==> config.mk <==
export PLATFORM = ihp-sg13g2
export DESIGN_NAME = sha1_wb_host
export DESIGN_NICKNAME = d
export VERILOG_FILES = /design/src/rtl/sha1_wb_host.sv
export SDC_FILE = /design/constraint.sdc
export NUM_CORES = 1
export LEC_CHECK = 0
export BUFFER_PORTS_ARGS = -buffer_cell sg13g2_buf_1
export CAP_MARGIN = 20
export CORE_MARGIN = 24
export CORE_UTILIZATION = 50
export CTS_BUF_LIST = sg13g2_buf_4 sg13g2_buf_8
export CTS_CLUSTER_SIZE = 7
export DETAILED_ROUTE_END_ITERATION = 8
export GPL_TIMING_DRIVEN = 0
export HOLD_SLACK_MARGIN = 0.15
export PLACE_DENSITY = 0.83
export SLEW_MARGIN = 20
export SYNTH_ARGS = -nofsm -noshare
export SYNTH_HDL_FRONTEND = slang
export SYNTH_SLANG_ARGS = --single-unit
export TNS_END_PERCENT = 50
==> constraint.sdc <==
create_clock -name wb_clk_i -period 1.55 [get_ports wb_clk_i]
set_input_delay 0.0775 -clock wb_clk_i [delete_from_list [all_inputs] [get_ports wb_clk_i]]
set_output_delay 0.0775 -clock wb_clk_i [all_outputs]
set_load 0.1 [all_outputs]
==> src/rtl/sha1_wb_host.sv <==
// Wishbone master that drives a memory-mapped SHA-1 core: enable, load one 512-bit
// block, poll for completion, read back the 160-bit digest. Define SHA1_HOST_TIMEOUT_EN for ack/poll timeouts.
module sha1_wb_host #(
  parameter logic [31:0] BASE_ADDRESS = 32'h30000024,
  parameter logic [15:0] POLL_LIMIT   = 16'd1024,
  parameter logic [7:0]  ACK_LIMIT    = 8'd64
) (
  input  logic         wb_clk_i,
  input  logic         reset,
  input  logic         start,
  input  logic [511:0] message,
  output logic         busy,
  output logic [159:0] digest,
  output logic         digest_valid,
  output logic         error,
  output logic         wbm_cyc_o,
  output logic         wbm_stb_o,
  output logic         wbm_we_o,
  output logic [3:0]   wbm_sel_o,
  output logic [31:0]  wbm_adr_o,
  output logic [31:0]  wbm_dat_o,
  input  logic         wbm_ack_i,
  input  logic [31:0]  wbm_dat_i
);

  typedef enum logic [2:0] {IDLE, WR_ON, WR_MSG, POLL, RD_DIG, GAP, DONE, ERROR} state_e;

  localparam logic [31:0] ADR_CTRL      = BASE_ADDRESS + 32'h8;
  localparam logic [31:0] ADR_MSG       = BASE_ADDRESS + 32'hC;
  localparam logic [31:0] ADR_DIG       = BASE_ADDRESS + 32'h10;
  localparam logic [31:0] CTRL_ON       = 32'h0000_0001;
  localparam logic [31:0] DIG_NOT_READY = 32'hffff_fff0;
  localparam int          STATUS_DONE   = 3;

  state_e        state_q, state_d;
  state_e        ret_q, ret_d;     // where GAP goes once its idle cycle is spent
  logic [511:0]  msg_q;
  logic [3:0]    msg_cnt;
  logic [2:0]    dig_cnt;
  logic [127:0]  dig_buf;
  logic          bus_active;
  logic          status_done;
  logic          dig_not_ready;
  logic          ack_expired;
  logic          poll_expired;

  assign bus_active    = state_q inside {WR_ON, WR_MSG, POLL, RD_DIG};
  assign status_done   = wbm_dat_i[STATUS_DONE];
  assign dig_not_ready = (wbm_dat_i == DIG_NOT_READY);

`ifdef SHA1_HOST_TIMEOUT_EN
  logic [15:0] poll_cnt;
  logic [7:0]  ack_wait;

  assign ack_expired  = bus_active && !wbm_ack_i && (ack_wait >= ACK_LIMIT - 8'd1);
  assign poll_expired = (poll_cnt >= POLL_LIMIT - 16'd1);

  always_ff @(posedge wb_clk_i) begin
    if (reset) begin
      poll_cnt <= '0;
      ack_wait <= '0;
    end else begin
      if (state_q == IDLE && start)
        poll_cnt <= '0;
      else if (state_q == POLL && wbm_ack_i && !status_done && poll_cnt != '1)
        poll_cnt <= poll_cnt + 16'd1;
      if (bus_active && !wbm_ack_i) begin
        if (ack_wait != '1)
          ack_wait <= ack_wait + 8'd1;
      end else begin
        ack_wait <= '0;
      end
    end
  end
`else
  // The limits only matter when timeouts are built in.
  logic unused_limits;
  assign unused_limits = ^{POLL_LIMIT, ACK_LIMIT};
  assign ack_expired   = 1'b0;
  assign poll_expired  = 1'b0;
`endif

  always_ff @(posedge wb_clk_i) begin
    if (reset) begin
      state_q <= IDLE;
      ret_q   <= IDLE;
    end else begin
      state_q <= state_d;
      ret_q   <= ret_d;
    end
  end

  always_comb begin
    state_d = state_q;
    ret_d   = ret_q;
    case (state_q)
      IDLE:   if (start) state_d = WR_ON;
      WR_ON: begin
        if (wbm_ack_i) begin
          state_d = GAP;
          ret_d   = WR_MSG;
        end else if (ack_expired) begin
          state_d = ERROR;
        end
      end
      WR_MSG: begin
        if (wbm_ack_i) begin
          state_d = GAP;
          ret_d   = (msg_cnt == 4'd15) ? POLL : WR_MSG;
        end else if (ack_expired) begin
          state_d = ERROR;
        end
      end
      POLL: begin
        if (wbm_ack_i) begin
          if (status_done) begin
            state_d = GAP;
            ret_d   = RD_DIG;
          end else if (poll_expired) begin
            state_d = ERROR;
          end else begin
            state_d = GAP;
            ret_d   = POLL;
          end
        end else if (ack_expired) begin
          state_d = ERROR;
        end
      end
      RD_DIG: begin
        if (wbm_ack_i) begin
          if (dig_not_ready) begin
            state_d = GAP;
            ret_d   = POLL;
          end else if (dig_cnt == 3'd4) begin
            state_d = DONE;
          end else begin
            state_d = GAP;
            ret_d   = RD_DIG;
          end
        end else if (ack_expired) begin
          state_d = ERROR;
        end
      end
      GAP:     state_d = ret_q;
      DONE:    state_d = IDLE;
      ERROR:   state_d = IDLE;
      default: state_d = IDLE;
    endcase
  end

  // NOTE: the message latch has no reset; it is always reloaded by a start before it is read.
  always_ff @(posedge wb_clk_i) begin
    if (state_q == IDLE && start)
      msg_q <= message;
  end

  // Words 0..3 are staged so digest changes only when a full, valid readout completes.
  always_ff @(posedge wb_clk_i) begin
    if (reset) begin
      msg_cnt <= '0;
      dig_cnt <= '0;
      dig_buf <= '0;
      digest  <= '0;
    end else begin
      case (state_q)
        IDLE: begin
          if (start) begin
            msg_cnt <= '0;
            dig_cnt <= '0;
          end
        end
        WR_MSG: if (wbm_ack_i) msg_cnt <= msg_cnt + 4'd1;
        RD_DIG: begin
          if (wbm_ack_i) begin
            if (dig_not_ready) begin
              dig_cnt <= '0;
            end else if (dig_cnt == 3'd4) begin
              digest  <= {wbm_dat_i, dig_buf};
              dig_cnt <= '0;
            end else begin
              dig_buf[{dig_cnt[1:0], 5'd0} +: 32] <= wbm_dat_i;
              dig_cnt <= dig_cnt + 3'd1;
            end
          end
        end
        default: ;
      endcase
    end
  end

  always_comb begin
    wbm_cyc_o    = bus_active;
    wbm_stb_o    = bus_active;
    wbm_we_o     = (state_q == WR_ON) || (state_q == WR_MSG);
    wbm_sel_o    = bus_active ? 4'hF : 4'h0;
    wbm_adr_o    = '0;
    wbm_dat_o    = '0;
    case (state_q)
      WR_ON: begin
        wbm_adr_o = ADR_CTRL;
        wbm_dat_o = CTRL_ON;
      end
      WR_MSG: begin
        wbm_adr_o = ADR_MSG;
        wbm_dat_o = msg_q[{msg_cnt, 5'd0} +: 32];
      end
      POLL:    wbm_adr_o = ADR_CTRL;
      RD_DIG:  wbm_adr_o = ADR_DIG;
      default: ;
    endcase
    busy         = bus_active || (state_q == GAP);
    digest_valid = (state_q == DONE);
`ifdef SHA1_HOST_TIMEOUT_EN
    error        = (state_q == ERROR);
`else
    error        = 1'b0;
`endif
  end

endmodule

==> reports/qor.csv <==
metric,value,unit
outcome,"finished, violations left",
failing checks,"max-fanout violations, negative setup slack",
Crit path arrival time,2.10,ns
overflow left after global routing,0,
vias in the first global route,35600,
Setup Skew,0.0362,ns
synth warn,1,
switch share,25.4,%
WHS Path Cells,3,
dpl hpwl,163000,um
Area Growth Syn to Fin,53.0,%
Routed WL,321000,um
I/O Pins,782,
post-synth design cell area,67800,um2
Final Power,67.3,mW
Fin. Hold Viols,0,
Hold Crit Class,in2reg,
design area,104000,um2
Clock Pin Slew Worst Setup and Hold Paths,0.04,ns
fin crit share,141,%
top_reg_cell synth,dfrbpq_1,
Buffers on Ports,720,
R2R cell count,15,
worst skew pair latency,0.48,ns
DP Worst Slack,-1.31,ns
gr usage total,20.1,%
synth top area cells,"dfrbpq_1 59%, mux2_1 15%, mux4_1 7.3%",
VDD IR max,0.0162,V
Comb pwr share,19.7,%
leakage power figure,3060,nW
via count,40500,
CTS tree,built,
wire per inst,56.5,um
maxcap violations,0,
post-synth top area share,58.7,%
Fill cells,4178,
CTS root buf,buf_8,
largest area contributor in the netlist,dfrbpq_1,
f_max,459,MHz
Pre-antenna DRT Iters,5,
num tapcells,0,
first-pass GRT wire length,366000,um
fraction of layout cells with a size suffix above 1,16.3,%
type of origin of the critical path,register,
RSZ-0062 raised after global routing,true,
vias per cell,7.13,
GPL Wtd Cong,0.619,
CORE AREA,134000,um2
clock share of power,23.3,%
max-fanout violation count,1,
switching power,17.1,mW
DRC viols,0,
Syn Area/Cell,23.7,um2
Cells after Synth,2861,
Starting Density,50.8,%
Flop pwr share,57.1,%
Tmin final,2.18,ns
Placed Area,80500,um2
# rows,96,
H-tree depth,5,
pwr dens,649,nW/um2
Synth Register Bits,813,
crit end category,primary output,
TritonCTS Buffers,166,
Finish-stage setup viols,350,
Die H,416,um
largest net degree at the start of global routing,17,
fin. max-slew vios,0,
crit path kind,reg2out,
die area,173000,um2
CTS max path bufs,4,
slew of the pin with the lowest slew margin,0.531,ns
NumNets Final,6212,
CTS sink cnt,813,
initial antenna violation count,13,
Final Worst Setup Slack,-0.631,ns
Die Width,416,um
post-synth cell types,36,
Iter 0 DRT Violations,5926,
Final ANT Viol Nets,0,
CP required,1.47,ns
Internal Power,50.2,mW
crit path max fanout,5,
Slew HR,78.8,%
"Seq/Total Area, Yosys",58.7,%
## power groups by stage
| stage | combinational [mW] | clock [mW] | sequential (mW) |
|---|---|---|---|
| finish | 13.2 | 15.7 | 38.4 |
| CTS | 10.5 | 14.3 | 36.9 |
| detailed placement | 8.91 | 0 | 37.2 |
| global placement | 8.43 | 0 | 37.0 |
| global route | 13.4 | 16.0 | 38.4 |
| floorplan | 6.65 | 0 | 36.3 |
## timing repair
| item | 4_1_cts | 5_1_grt |
|---|---|---|
| pin swaps | 33 | 95 |
| setup endpoints to repair | 643 | 669 |
| gates resized for setup | 412 | 478 |
| hold endpoints to repair | 695 | 45 |
| cloned | 0 | 0 |
| hold buffers | 709 | 45 |
| setup buffers | 66 | 86 |
## stage by stage
step	utilization, %	hold WS, ns	setup TNS (ns)	instances
2_1_floorplan	-	0.207	-2.33	3699
3_3_place_gp	59.2	0.264	-12.46	4419
3_5_place_dp	60.3	0.267	-244.54	4613
4_1_cts	74.5	0.150	-29.02	5561
5_1_grt	77.7	0.121	-53.52	5682
6_report	77.7	0.183	-32.49	5682
## critical path, stage by stage (launching register included)
cell      delay, ns
dfrbpq_1       0.19
buf_8          0.10
buf_8          0.08
buf_16         0.07
buf_16         0.07
buf_16         0.07
mux2_1         0.15
a221oi_1       0.30
nand2b_1       0.28
and4_2         0.21
buf_16         0.11
## area by class of cell
cell class	count	area, um2	share of cell area (%)
clock inverters	2	12.7	0.0122
inverters	6	32.7	0.0315
flip-flops and latches	813	39800	38.4
tie cells	840	6100	5.88
repair buffers	1811	24300	23.4
clock buffers	178	4200	4.05
multi-input cells	1750	25000	24.1
diodes	6	32.7	0.0315
plain buffers	276	4260	4.11
## placed cells by master (no fill, tap or decap), types with 94 or more instances in the layout
cell	n
buf_4	94
mux2_1	551
nand2_1	428
a21oi_2	101
mux4_1	130
dfrbpq_1	810
nand2_2	157
tiehi	813
buf_8	321
a21oi_1	200
buf_1	883
buf_2	127
dlygate4sd3_1	754
## path summary, 6_finish.rpt
kind                                 start                        to  slack, ns
hold / removal                message[222]      msg_q[222]$_DFFE_PP_       0.18
setup / recovery   msg_cnt[2]$_SDFFE_PP0P_             wbm_dat_o[20]      -0.63
setup reg to reg   state_q[1]$_SDFFE_PP0P_  dig_buf[39]$_SDFFE_PP0P_      -0.21
hold reg to reg   digest[107]$_SDFFE_PP0P_  digest[107]$_SDFFE_PP0P_       0.29
## cell families after synthesis
group | Yosys count | synth area share [%]
other cells | 2 | 0.0214
buf+inv | 296 | 5.51
simple gates | 719 | 8.56
mux | 684 | 22.1
xor+xnor | 5 | 0.107
flops | 813 | 58.7
compound gates | 342 | 4.95
## state kept, by name, indices dropped and copies added (netlist names)
signal and count:
dig_buf 128, dig_cnt 3, digest 160, msg_cnt 4, msg_q 512, ret_q 3, state_q 3
## cells in the mapped netlist, types with 2 or more instances
cell      count
nor3_1        8
a21o_1        2
buf_4        39
a21oi_1     270
buf_2       106
xor2_1        4
nor2b_1       3
nor2_1       16
dfrbpq_1    813
and4_1       15
buf_16       17
a21oi_2      31
or2_1         3
mux4_1      130
nand3b_1      6
nand2_1     525
inv_1         6
buf_8        29
a221oi_1     10
a22oi_1      11
nand2b_1     25
buf_1        99
nand2_2      60
and2_1       35
o21ai_1      17
nand3_1       4
mux2_1      554
nor2_2        4
nand4_1      12
## layer usage
layer / routed length [um] / vias to the layer above / GRT usage [%]
Metal5: 3170 / - / 0.340
Metal3: 111000 / 5101 / 26.5
Metal1: - / 15600 / -
Metal2: 134000 / 19500 / 48.6
Metal4: 73200 / 368 / 7.92
No activity file was read; power rests on OpenSTA's default activity.
